$ cat src/rtl/fwd_pkg.sv
// Shared types for the forwarding/hazard unit.
// Scoreboard entry layout and register number type.
package fwd_pkg;

  localparam int REG_W = 5;
  localparam int CNT_BITS = 3;
  localparam int FWD_SEL_RF = 0;

  typedef logic [REG_W-1:0] reg_t;
  typedef logic [CNT_BITS-1:0] cnt_t;

  typedef struct packed {
    logic valid;
    reg_t wnum;
    cnt_t cnt;
  } sb_entry_t;

endpackage

$ cat src/rtl/fwd_hazard_unit_if.sv
// EX-side bundle between the pipeline and the
// forwarding/hazard unit.
interface fwd_hazard_unit_if #(
  parameter int NUM_RPORTS = 2,
  parameter int NUM_FWD_STAGES = 2,
  parameter int REG_ADDR_W = 5,
  parameter int MAX_PENDING = 4,
  parameter int LAT_W = 3
);

  localparam int SEL_W = $clog2(NUM_FWD_STAGES + 1);
  localparam int CNT_W = $clog2(MAX_PENDING + 1);

  logic i_ex_valid;
  logic [NUM_RPORTS-1:0][REG_ADDR_W-1:0] i_ex_rnum;
  logic [NUM_RPORTS-1:0] i_ex_ren;
  logic [NUM_FWD_STAGES-1:0][REG_ADDR_W-1:0] i_stg_wnum;
  logic [NUM_FWD_STAGES-1:0] i_stg_wen;
  logic i_mem_store;
  logic i_lng_issue;
  logic [REG_ADDR_W-1:0] i_lng_wnum;
  logic [LAT_W-1:0] i_lng_lat;
  logic i_flush;
  logic [NUM_RPORTS-1:0][SEL_W-1:0] o_fwd_sel;
  logic o_st_fwd;
  logic o_stall;
  logic o_sb_full;
  logic [CNT_W-1:0] o_sb_count;

  modport master (
    output i_ex_valid, i_ex_rnum, i_ex_ren,
    output i_stg_wnum, i_stg_wen, i_mem_store,
    output i_lng_issue, i_lng_wnum, i_lng_lat,
    output i_flush,
    input  o_fwd_sel, o_st_fwd, o_stall,
    input  o_sb_full, o_sb_count
  );

  modport slave (
    input  i_ex_valid, i_ex_rnum, i_ex_ren,
    input  i_stg_wnum, i_stg_wen, i_mem_store,
    input  i_lng_issue, i_lng_wnum, i_lng_lat,
    input  i_flush,
    output o_fwd_sel, o_st_fwd, o_stall,
    output o_sb_full, o_sb_count
  );

endinterface

$ cat src/rtl/fwd_scoreboard.sv
// Tracks in-flight long-latency writes and reports
// which EX read ports depend on one of them.
module fwd_scoreboard
  import fwd_pkg::*;
#(
  parameter int NUM_RPORTS = 2,
  parameter int MAX_PENDING = 4,
  parameter int CNT_W = $clog2(MAX_PENDING + 1)
) (
  input  logic i_clk,
  input  logic i_rstn,
  input  logic i_flush,
  input  logic i_alloc,
  input  reg_t i_wnum,
  input  cnt_t i_lat,
  input  reg_t [NUM_RPORTS-1:0] i_rnum,
  input  logic [NUM_RPORTS-1:0] i_ren,
  output logic [NUM_RPORTS-1:0] o_match,
  output logic o_full,
  output logic [CNT_W-1:0] o_count
);

  sb_entry_t sb_q [MAX_PENDING];
  sb_entry_t sb_d [MAX_PENDING];
  logic placed;

  // Retiring entries are not reusable until the next cycle.
  always_comb begin
    placed = 1'b0;
    for (int i = 0; i < MAX_PENDING; i++) begin
      sb_d[i] = sb_q[i];
      if (sb_q[i].valid) begin
        if (sb_q[i].cnt > cnt_t'(1))
          sb_d[i].cnt = sb_q[i].cnt - cnt_t'(1);
        else
          sb_d[i] = '0;
      end
      if (i_alloc && !placed && !sb_q[i].valid) begin
        sb_d[i].valid = 1'b1;
        sb_d[i].wnum = i_wnum;
        sb_d[i].cnt = i_lat;
        placed = 1'b1;
      end
      if (i_flush)
        sb_d[i] = '0;
    end
  end

  always_ff @(posedge i_clk or negedge i_rstn) begin
    if (!i_rstn) begin
      for (int i = 0; i < MAX_PENDING; i++)
        sb_q[i] <= '0;
    end else begin
      for (int i = 0; i < MAX_PENDING; i++)
        sb_q[i] <= sb_d[i];
    end
  end

  always_comb begin
    o_count = '0;
    o_full = 1'b1;
    for (int i = 0; i < MAX_PENDING; i++) begin
      o_count = o_count + CNT_W'(sb_q[i].valid);
      o_full = o_full & sb_q[i].valid;
    end
  end

  always_comb begin
    for (int p = 0; p < NUM_RPORTS; p++) begin
      o_match[p] = 1'b0;
      for (int i = 0; i < MAX_PENDING; i++)
        if (sb_q[i].valid && sb_q[i].wnum == i_rnum[p])
          o_match[p] = 1'b1;
      o_match[p] = o_match[p] & i_ren[p]
                 & (i_rnum[p] != '0);
    end
  end

endmodule

$ cat src/rtl/fwd_hazard_unit.sv
// Operand/store forwarding select and EX stall for
// the SOIN-RV pipeline.
module fwd_hazard_unit
  import fwd_pkg::*;
#(
  parameter int NUM_RPORTS = 2,
  parameter int NUM_FWD_STAGES = 2,
  parameter int REG_ADDR_W = REG_W,
  parameter int MAX_PENDING = 4,
  parameter int LAT_W = CNT_BITS
) (
  input logic i_clk,
  input logic i_rstn,
  fwd_hazard_unit_if.slave bus
);

  localparam int SEL_W = $clog2(NUM_FWD_STAGES + 1);
  localparam int CNT_W = $clog2(MAX_PENDING + 1);
  localparam int LAST = NUM_FWD_STAGES - 1;
  localparam int ST_PORT = (NUM_RPORTS > 1) ? 1 : 0;

  logic [NUM_RPORTS-1:0] sb_match;
  logic sb_full;
  logic [CNT_W-1:0] sb_count;
  logic stall;
  logic alloc;

  // Scan oldest to youngest so the youngest match wins.
  always_comb begin
    for (int p = 0; p < NUM_RPORTS; p++) begin
      bus.o_fwd_sel[p] = SEL_W'(FWD_SEL_RF);
      for (int s = NUM_FWD_STAGES - 1; s >= 0; s--)
        if (bus.i_ex_ren[p] && bus.i_stg_wen[s]
            && bus.i_stg_wnum[s] == bus.i_ex_rnum[p]
            && bus.i_ex_rnum[p] != '0)
          bus.o_fwd_sel[p] = SEL_W'(s + 1);
    end
  end

  assign bus.o_st_fwd = bus.i_mem_store
    && bus.i_stg_wen[LAST]
    && bus.i_stg_wnum[LAST] != '0
    && bus.i_stg_wnum[LAST] == bus.i_ex_rnum[ST_PORT];

  assign stall = (bus.i_ex_valid && |sb_match)
               || (bus.i_lng_issue && sb_full);

  assign alloc = bus.i_lng_issue && !sb_full && !stall
               && bus.i_lng_wnum != '0
               && bus.i_lng_lat != '0;

  fwd_scoreboard #(
    .NUM_RPORTS (NUM_RPORTS),
    .MAX_PENDING(MAX_PENDING),
    .CNT_W      (CNT_W)
  ) u_sb (
    .i_clk  (i_clk),
    .i_rstn (i_rstn),
    .i_flush(bus.i_flush),
    .i_alloc(alloc),
    .i_wnum (bus.i_lng_wnum),
    .i_lat  (bus.i_lng_lat),
    .i_rnum (bus.i_ex_rnum),
    .i_ren  (bus.i_ex_ren),
    .o_match(sb_match),
    .o_full (sb_full),
    .o_count(sb_count)
  );

  assign bus.o_stall = stall;
  assign bus.o_sb_full = sb_full;
  assign bus.o_sb_count = sb_count;

endmodule
$ cat src/flat_wrapper.sv
// flat-port wrapper written by rule: the top's interface ports become plain ports
module fwd_hazard_unit_flat import fwd_pkg::*;
#(
  parameter int NUM_RPORTS = 2,
  parameter int NUM_FWD_STAGES = 2,
  parameter int REG_ADDR_W = REG_W,
  parameter int MAX_PENDING = 4,
  parameter int LAT_W = CNT_BITS
)
  (i_clk, i_rstn, bus_i_ex_valid, bus_i_ex_rnum, bus_i_ex_ren, bus_i_stg_wnum, bus_i_stg_wen, bus_i_mem_store, bus_i_lng_issue, bus_i_lng_wnum, bus_i_lng_lat, bus_i_flush, bus_o_fwd_sel, bus_o_st_fwd, bus_o_stall, bus_o_sb_full, bus_o_sb_count);
  fwd_hazard_unit_if #(.NUM_RPORTS(NUM_RPORTS), .NUM_FWD_STAGES(NUM_FWD_STAGES), .REG_ADDR_W(REG_ADDR_W), .MAX_PENDING(MAX_PENDING), .LAT_W(LAT_W)) bus_i ();
  input logic i_clk;
  input logic i_rstn;
  input wire logic [$bits(bus_i.i_ex_valid)-1:0] bus_i_ex_valid;
  input wire logic [$bits(bus_i.i_ex_rnum)-1:0] bus_i_ex_rnum;
  input wire logic [$bits(bus_i.i_ex_ren)-1:0] bus_i_ex_ren;
  input wire logic [$bits(bus_i.i_stg_wnum)-1:0] bus_i_stg_wnum;
  input wire logic [$bits(bus_i.i_stg_wen)-1:0] bus_i_stg_wen;
  input wire logic [$bits(bus_i.i_mem_store)-1:0] bus_i_mem_store;
  input wire logic [$bits(bus_i.i_lng_issue)-1:0] bus_i_lng_issue;
  input wire logic [$bits(bus_i.i_lng_wnum)-1:0] bus_i_lng_wnum;
  input wire logic [$bits(bus_i.i_lng_lat)-1:0] bus_i_lng_lat;
  input wire logic [$bits(bus_i.i_flush)-1:0] bus_i_flush;
  output wire logic [$bits(bus_i.o_fwd_sel)-1:0] bus_o_fwd_sel;
  output wire logic [$bits(bus_i.o_st_fwd)-1:0] bus_o_st_fwd;
  output wire logic [$bits(bus_i.o_stall)-1:0] bus_o_stall;
  output wire logic [$bits(bus_i.o_sb_full)-1:0] bus_o_sb_full;
  output wire logic [$bits(bus_i.o_sb_count)-1:0] bus_o_sb_count;
  assign bus_i.i_ex_valid = bus_i_ex_valid;
  assign bus_i.i_ex_rnum = bus_i_ex_rnum;
  assign bus_i.i_ex_ren = bus_i_ex_ren;
  assign bus_i.i_stg_wnum = bus_i_stg_wnum;
  assign bus_i.i_stg_wen = bus_i_stg_wen;
  assign bus_i.i_mem_store = bus_i_mem_store;
  assign bus_i.i_lng_issue = bus_i_lng_issue;
  assign bus_i.i_lng_wnum = bus_i_lng_wnum;
  assign bus_i.i_lng_lat = bus_i_lng_lat;
  assign bus_i.i_flush = bus_i_flush;
  assign bus_o_fwd_sel = bus_i.o_fwd_sel;
  assign bus_o_st_fwd = bus_i.o_st_fwd;
  assign bus_o_stall = bus_i.o_stall;
  assign bus_o_sb_full = bus_i.o_sb_full;
  assign bus_o_sb_count = bus_i.o_sb_count;
  fwd_hazard_unit #(.NUM_RPORTS(NUM_RPORTS), .NUM_FWD_STAGES(NUM_FWD_STAGES), .REG_ADDR_W(REG_ADDR_W), .MAX_PENDING(MAX_PENDING), .LAT_W(LAT_W)) u_core (.i_clk(i_clk), .i_rstn(i_rstn), .bus(bus_i));
endmodule
$ cat config.mk
export PLATFORM = asap7
export DESIGN_NAME = fwd_hazard_unit_flat
export DESIGN_NICKNAME = d
export VERILOG_FILES = /design/src/rtl/fwd_pkg.sv /design/src/rtl/fwd_hazard_unit_if.sv /design/src/rtl/fwd_scoreboard.sv /design/src/rtl/fwd_hazard_unit.sv /design/src/flat_wrapper.sv
export SDC_FILE = /design/constraint.sdc
export NUM_CORES = 1
export LEC_CHECK = 0
export BUFFER_PORTS_ARGS = -buffer_cell BUFx2_ASAP7_75t_R
export CAP_MARGIN = 0
export CORE_AREA = 1.2 1.2 9.9 10.1
export CORNER = WC
export DETAILED_ROUTE_END_ITERATION = 10
export DIE_AREA = 0 0 11.1 11.3
export HOLD_SLACK_MARGIN = 12.0
export PLACE_DENSITY = 0.86
export SYNTH_ARGS = -nofsm -noshare
export SYNTH_HDL_FRONTEND = slang
export SYNTH_SLANG_ARGS = --single-unit
$ cat constraint.sdc
# times in ps, capacitances in fF
create_clock -name i_clk -period 870 [get_ports i_clk]
set_input_delay 87 -clock i_clk [delete_from_list [all_inputs] [get_ports i_clk]]
set_output_delay 87 -clock i_clk [all_outputs]
set_load 5 [all_outputs]
# Word-level counts from Yosys, hierarchy flattened

Cells that the tools add are included.
W data, S select, Z words.

Register bits after elaboration: 36
Input port bits: 38
Logic and storage cells: 141

Add/sub/neg operators: 7
Order comparisons: 4
Eq/ne operators: 16
Muxes and demuxes: 35
Bitwise operators: 7
Reduce and logical (&&, ||, !) cells: 60

Operators by type and width:

| operator              | number |
|---|---|
| $mux W9               | 12 |
| $eq A5 B5 Y1          | 12 |
| $logic_and A1 B1 Y1   | 36 |
| $mux W6               | 4 |
| $reduce_bool A5 Y1    | 4 |
| $reduce_bool A3 Y1    | 5 |
| $gt A3 B1 Y1 const B  | 4 |
| $mux W3               | 4 |
| $ne A3 B2 Y1 const B  | 4 |
| $sub A3 B1 Y3 const B | 4 |
| $mux W1               | 11 |
| $logic_not A1 Y1      | 9 |
| $mux W2               | 4 |
| $reduce_and A2 Y1     | 4 |
| $and A1 B1 Y1         | 7 |
| $add A2 B1 Y3         | 1 |
| $add A3 B1 Y3         | 1 |
| $add A1 B1 Y2         | 1 |
| $reduce_or A2 Y1      | 1 |
| $logic_or A1 B1 Y1    | 1 |

# Depth between registers and ports, before layout

Word-level depth: 30
Gate-level depth with buffers: 11

# By module

From an unflattened synthesis, not the netlist that was laid out.

Cells, all modules: 305
Area, all modules: 43.419 um^2

Modules (own cells, without submodules):

| module          | times used | cells each | area each (um^2) | sequential area each (um^2) |
|---|---|---|---|---|
| fwd_scoreboard  | 1          | 255        | 37.354           | 13.647 |
| fwd_hazard_unit | 1          | 50         | 6.065            | 0.000 |

# Least setup slack after synthesis

No wires, ideal clock.

Kind: register to register
Start: register u_core.u_sb.sb_q[8] in the netlist's numbering
End: register u_core.u_sb.sb_q[1] in the netlist's numbering
Library setup time: 35.4 ps
Arrival time: 578.4 ps
Slack: 256.3 ps
Stages on the path, launching flop included: 10
Buffers on the path: 2
Cells stage by stage: DFFASRHQNx1 FAx1 AND4x1 BUFx3 OR3x2 NOR2x1 AND4x1 BUFx3 AND4x1 AO221x2

RTL lines:

| what                                 | RTL line              | RTL |
|---|---|---|
| from (decl)                          | fwd_scoreboard.sv:23  | `sb_entry_t sb_q [MAX_PENDING];` |
| from (signal, indexed assignment)    | fwd_scoreboard.sv:55  | `sb_q[i] <= sb_d[i];` |
| $and A1 B1 Y1 (*)                    | fwd_scoreboard.sv:64  | `o_full = o_full & sb_q[i].valid;` |
| named net bus_o_sb_full              | flat_wrapper.sv:27    | `output wire logic [$bits(bus_i.o_sb_full)-1:0] bus_o_sb_full;` |
| $logic_and A1 B1 Y1                  | fwd_hazard_unit.sv:46 | `\|\| (bus.i_lng_issue && sb_full);` |
| $logic_or A1 B1 Y1                   | fwd_hazard_unit.sv:46 |  |
| $logic_not A1 Y1                     | fwd_hazard_unit.sv:48 | `assign alloc = bus.i_lng_issue && !sb_full && !stall` |
| $logic_and A1 B1 Y1 (*)              | fwd_hazard_unit.sv:48 |  |
| $logic_and A1 B1 Y1 (*)              | fwd_hazard_unit.sv:49 | `&& bus.i_lng_wnum != '0` |
| $logic_and A1 B1 Y1 (*)              | fwd_hazard_unit.sv:50 | `&& bus.i_lng_lat != '0;` |
| [5 not listed]                       | n/a                   |  |
| $mux W1                              | fwd_scoreboard.sv:38  | `if (i_alloc && !placed && !sb_q[i].valid) begin` |
| $logic_not A1 Y1                     | fwd_scoreboard.sv:38  |  |
| $logic_and A1 B1 Y1 (2 in a row)     | fwd_scoreboard.sv:38  |  |
| $mux W1                              | fwd_scoreboard.sv:38  |  |
| $logic_not A1 Y1                     | fwd_scoreboard.sv:38  |  |
| $logic_and A1 B1 Y1 (*) (2 in a row) | fwd_scoreboard.sv:38  |  |
| $mux W9                              | fwd_scoreboard.sv:38  |  |
| $mux W9                              | fwd_scoreboard.sv:44  | `if (i_flush)` |

The timed path passes the listed nets; every way through them passes the cells marked *.
A chain may end at the register's enable or synchronous reset.

# Worst setup path in the final report

Start: register u_core.u_sb.sb_q[8] in the netlist's numbering
End: output bus_o_stall

Word-level cells in the longest chain between the ends: 7

Ends and longest elaborated chain:

| what                   | RTL line              | RTL |
|---|---|---|
| $logic_and A1 B1 Y1    | fwd_scoreboard.sv:72  | `if (sb_q[i].valid && sb_q[i].wnum == i_rnum[p])` |
| $mux W1                | fwd_scoreboard.sv:72  |  |
| $and A1 B1 Y1          | fwd_scoreboard.sv:74  | `o_match[p] = o_match[p] & i_ren[p]` |
| $and A1 B1 Y1          | fwd_scoreboard.sv:75  | `& (i_rnum[p] != '0);` |
| $reduce_or A2 Y1       | fwd_hazard_unit.sv:45 | `assign stall = (bus.i_ex_valid && \|sb_match)` |
| $logic_and A1 B1 Y1    | fwd_hazard_unit.sv:45 |  |
| $logic_or A1 B1 Y1 (*) | fwd_hazard_unit.sv:46 |  |
| to (decl)              | flat_wrapper.sv:26    | `output wire logic [$bits(bus_i.o_stall)-1:0] bus_o_stall;` |

Every way passes the cells marked *; elsewhere a longest branch is shown, timed or not.

==> run metrics <==
outcome completed; hold endpoint u_core.u_sb.sb_q[33]; CTS root buffer BUFx2; GRT Residual Overflow 0; first-pass detailed-route iteration total 4; num rows 32; worst reg2reg startpoint u_core.u_sb.sb_q[8]; PortBufs 47; Post-synth top cells XOR2x2 (37), DFFASRHQNx1 (36), INVx1 (36), XNOR2x2 (23), AND3x1 (20); hold_buf cts 0; Layout Cells excl Fill 463; synth top area cells DFFASRHQNx1 (30%), XOR2x2 (13%), XNOR2x2 (8.0%); M2 Wirelength 322 µm; drt initial violations 53; Final Cycle Share 84.75%; Max Cap Viol 0; TritonCTS clock tree done; clock sink count 36; hold_ws 36.42 ps; DR WL M3 470 µm; HP Class in -> reg; Wirelength per Cell between 1.5 and 2 µm; internal power 0.04630 mW; worst skew pair latency 79 ps; diodes inserted 0; # DRC 0; r2r setup slk between 150 and 200 ps; CP cell instances INVx1 -> OA211x2 -> AO22x2 -> OAI21x1 -> NAND2x1 -> AO21x1 -> BUFx2; Cells after Synth between 300 and 400; die width 11.10 µm; # placed instances 455; min cycle time layout 737.4 ps; Top reg by flops u_core.u_sb.sb_q; slowest stage cell, crit path DFFASRHQNx1; Main synth FF type DFFASRHQNx1; P&R area growth vs syn 9.956%; worst-path fanout max 15; CP delay by family, top compound AO/OA/AOI/OAI gates; Largest register FFs 36; Hold Path Depth 2; post-synthesis sequential area ratio 29.58%; maximum level of the CTS H-tree 2; die area 125.4 µm²; switch share 35.44%; Clk pwr share 30.6%; share of cells above drive strength 1 40.35%; worst rel slew slack 27.67%; Yosys reg bits 36; RSZ-0062 raised after global routing false; Via Count 3254; largest net degree at the start of global routing 37; CP arrival 650 ps; Clk pin slew, worst setup/hold paths 53 ps; combinational group share of total power 34.6%; static leakage between 500 and 600 nW; top-area cell type share of the netlist area 29.58%; GRT Util Overall 8.964%; Die H around 11 µm; setup TNS 0 ps; ANT nets after route 0; slowest stage delay, CP roughly 180 ps; CP endpoint kind output pin; worst hold start bus_i_lng_wnum[3]; r2r endpoint u_core.u_sb.sb_q[1]; M4 WL post-DR 92 µm; GPL Wtd Cong 0.5667; power per cell area approximately 1400 nW/µm²; post-cts resize count 0; Switch Pwr between 0.02 and 0.03 mW; skew final 8.728 ps; CTS Buf Count 5; CP Data Required Time 783 ps; cell with the most instances after synthesis XOR2x2; CP bufs+invs 2; DP Area 50.01 µm²; CTS Buffer Depth 2; final WL a little over 900 µm; Final Max Tran Viols 0; Reg power frac 34.8%; fin area ~51 µm²; post-DP HPWL 715.1 µm; CP Launch Type flop; Worst-Margin Slew 231.5 ps; final hold viol count 0; Synth Cell Area 46.13 µm²; IO Count 48; Max Fclk 1356 MHz; vias in the first global route roughly 3000; Synth Area per Inst around 0.13 µm²; Initial Utilization 61.80%; Post-CTS Setup Inserts 0; leading area contributor after synthesis DFFASRHQNx1; Worst Path Class, Setup reg -> out; first-pass GRT wire length 1450 µm; Largest regs u_core.u_sb.sb_q (36); Worst VDD drop 0.0007092 V; Synth cell types 38; routed vias/inst about 7.0; Yosys warnings 1; Setup-failing EPs final 0; # nets final around 440; CORE AREA 74.65 µm²; R2R depth 7; Async SR Flop Fraction 100.0%
worst reg2reg max path: stages (launching register included):
cell	delay, ps
DFFASRHQNx1	182
FAx1	162
AND4x1	59
OR3x2	68
NOR2x1	24
AND4x1	94
AND4x1	58
AO221x2	33
worst max path at each step:
stage,endpoint,slack [ps],from,cells after the start
6_report,bus_o_stall,133,u_core.u_sb.sb_q[8],7
3_5_place_dp,u_core.u_sb.sb_q[2],181,u_core.u_sb.sb_q[8],7
4_1_cts,bus_o_stall,142,u_core.u_sb.sb_q[8],7
2_1_floorplan,u_core.u_sb.sb_q[1],256,u_core.u_sb.sb_q[8],9
3_3_place_gp,u_core.u_sb.sb_q[1],188,u_core.u_sb.sb_q[8],7
5_1_grt,bus_o_stall,117,u_core.u_sb.sb_q[8],7
cell usage in the layout, fill, tap and decap left out, types with 4 or more instances in the layout:
cell type | netlist | final
NAND2x1 | 13 | 13
INVx1 | 36 | 36
OA21x2 | 12 | 12
OAI21x1 | 4 | 4
XNOR2x2 | 23 | 23
TIEHIx1 | 1 | 36
OR4x1 | 5 | 5
AND2x2 | 13 | 13
BUFx2 | 15 | 56
AND3x1 | 20 | 20
AO32x1 | 12 | 12
AO21x1 | 16 | 16
OAI22x1 | 6 | 6
XOR2x2 | 37 | 37
OR3x1 | 7 | 7
AOI21x1 | 8 | 8
AND4x1 | 18 | 18
DFFASRHQNx1 | 36 | 36
NOR2x1 | 10 | 10
OA211x2 | 7 | 7
final cells by class:
cell class,instances,area [µm²]
Tap cell,64,1.866
Multi-Input combinational cell,233,27.70
Inverter,36,1.575
Timing Repair Buffer,50,3.645
Clock buffer,7,0.6415
Sequential cell,36,13.65
Fill cell,401,23.93
Tie cell,36,1.575
Clock inverter,1,0.07290
metrics by stage:
step | worst slack, ps | power [mW] | utilization, %
after floorplan | 256.3 | 0.04687 | -
after global placement | 187.8 | 0.05058 | 66.99
after detailed placement | 181.3 | 0.05092 | 66.99
after CTS | 141.5 | 0.07265 | 67.95
after global routing | 116.7 | 0.07522 | 67.95
final | 132.6 | 0.07251 | 67.95
metal layers:
layer,global-route usage [%],up-vias,part of all wire [%]
M4,2.344,31,10
M5,2.202,0,2.4
M7,0,-,0
M2,19.05,1775,35
M6,0,0,0
M3,19.64,212,52
M1,-,1236,-
power by group through the flow:
stage	sequential, mW	clock (mW)	combinational [mW]
2_1_floorplan	0.0258	0	0.0211
3_3_place_gp	0.0260	0	0.0246
3_5_place_dp	0.0260	0	0.0249
4_1_cts	0.0252	0.0225	0.0249
5_1_grt	0.0253	0.0237	0.0262
6_report	0.0252	0.0222	0.0251
kinds of logic after synthesis:
group | Yosys count | synth area share (%)
AND/OR/NAND/NOR | 97 | 19.85
buffers and inverters | 72 | 10.27
flip-flops | 36 | 29.58
XOR/XNOR | 61 | 21.24
other | 1 | 0.09482
adder cells (fa/ha/maj) | 1 | 0.4425
AO/OA/AOI/OAI | 74 | 18.52
Note: power is estimated with default switching activity, not from simulation.
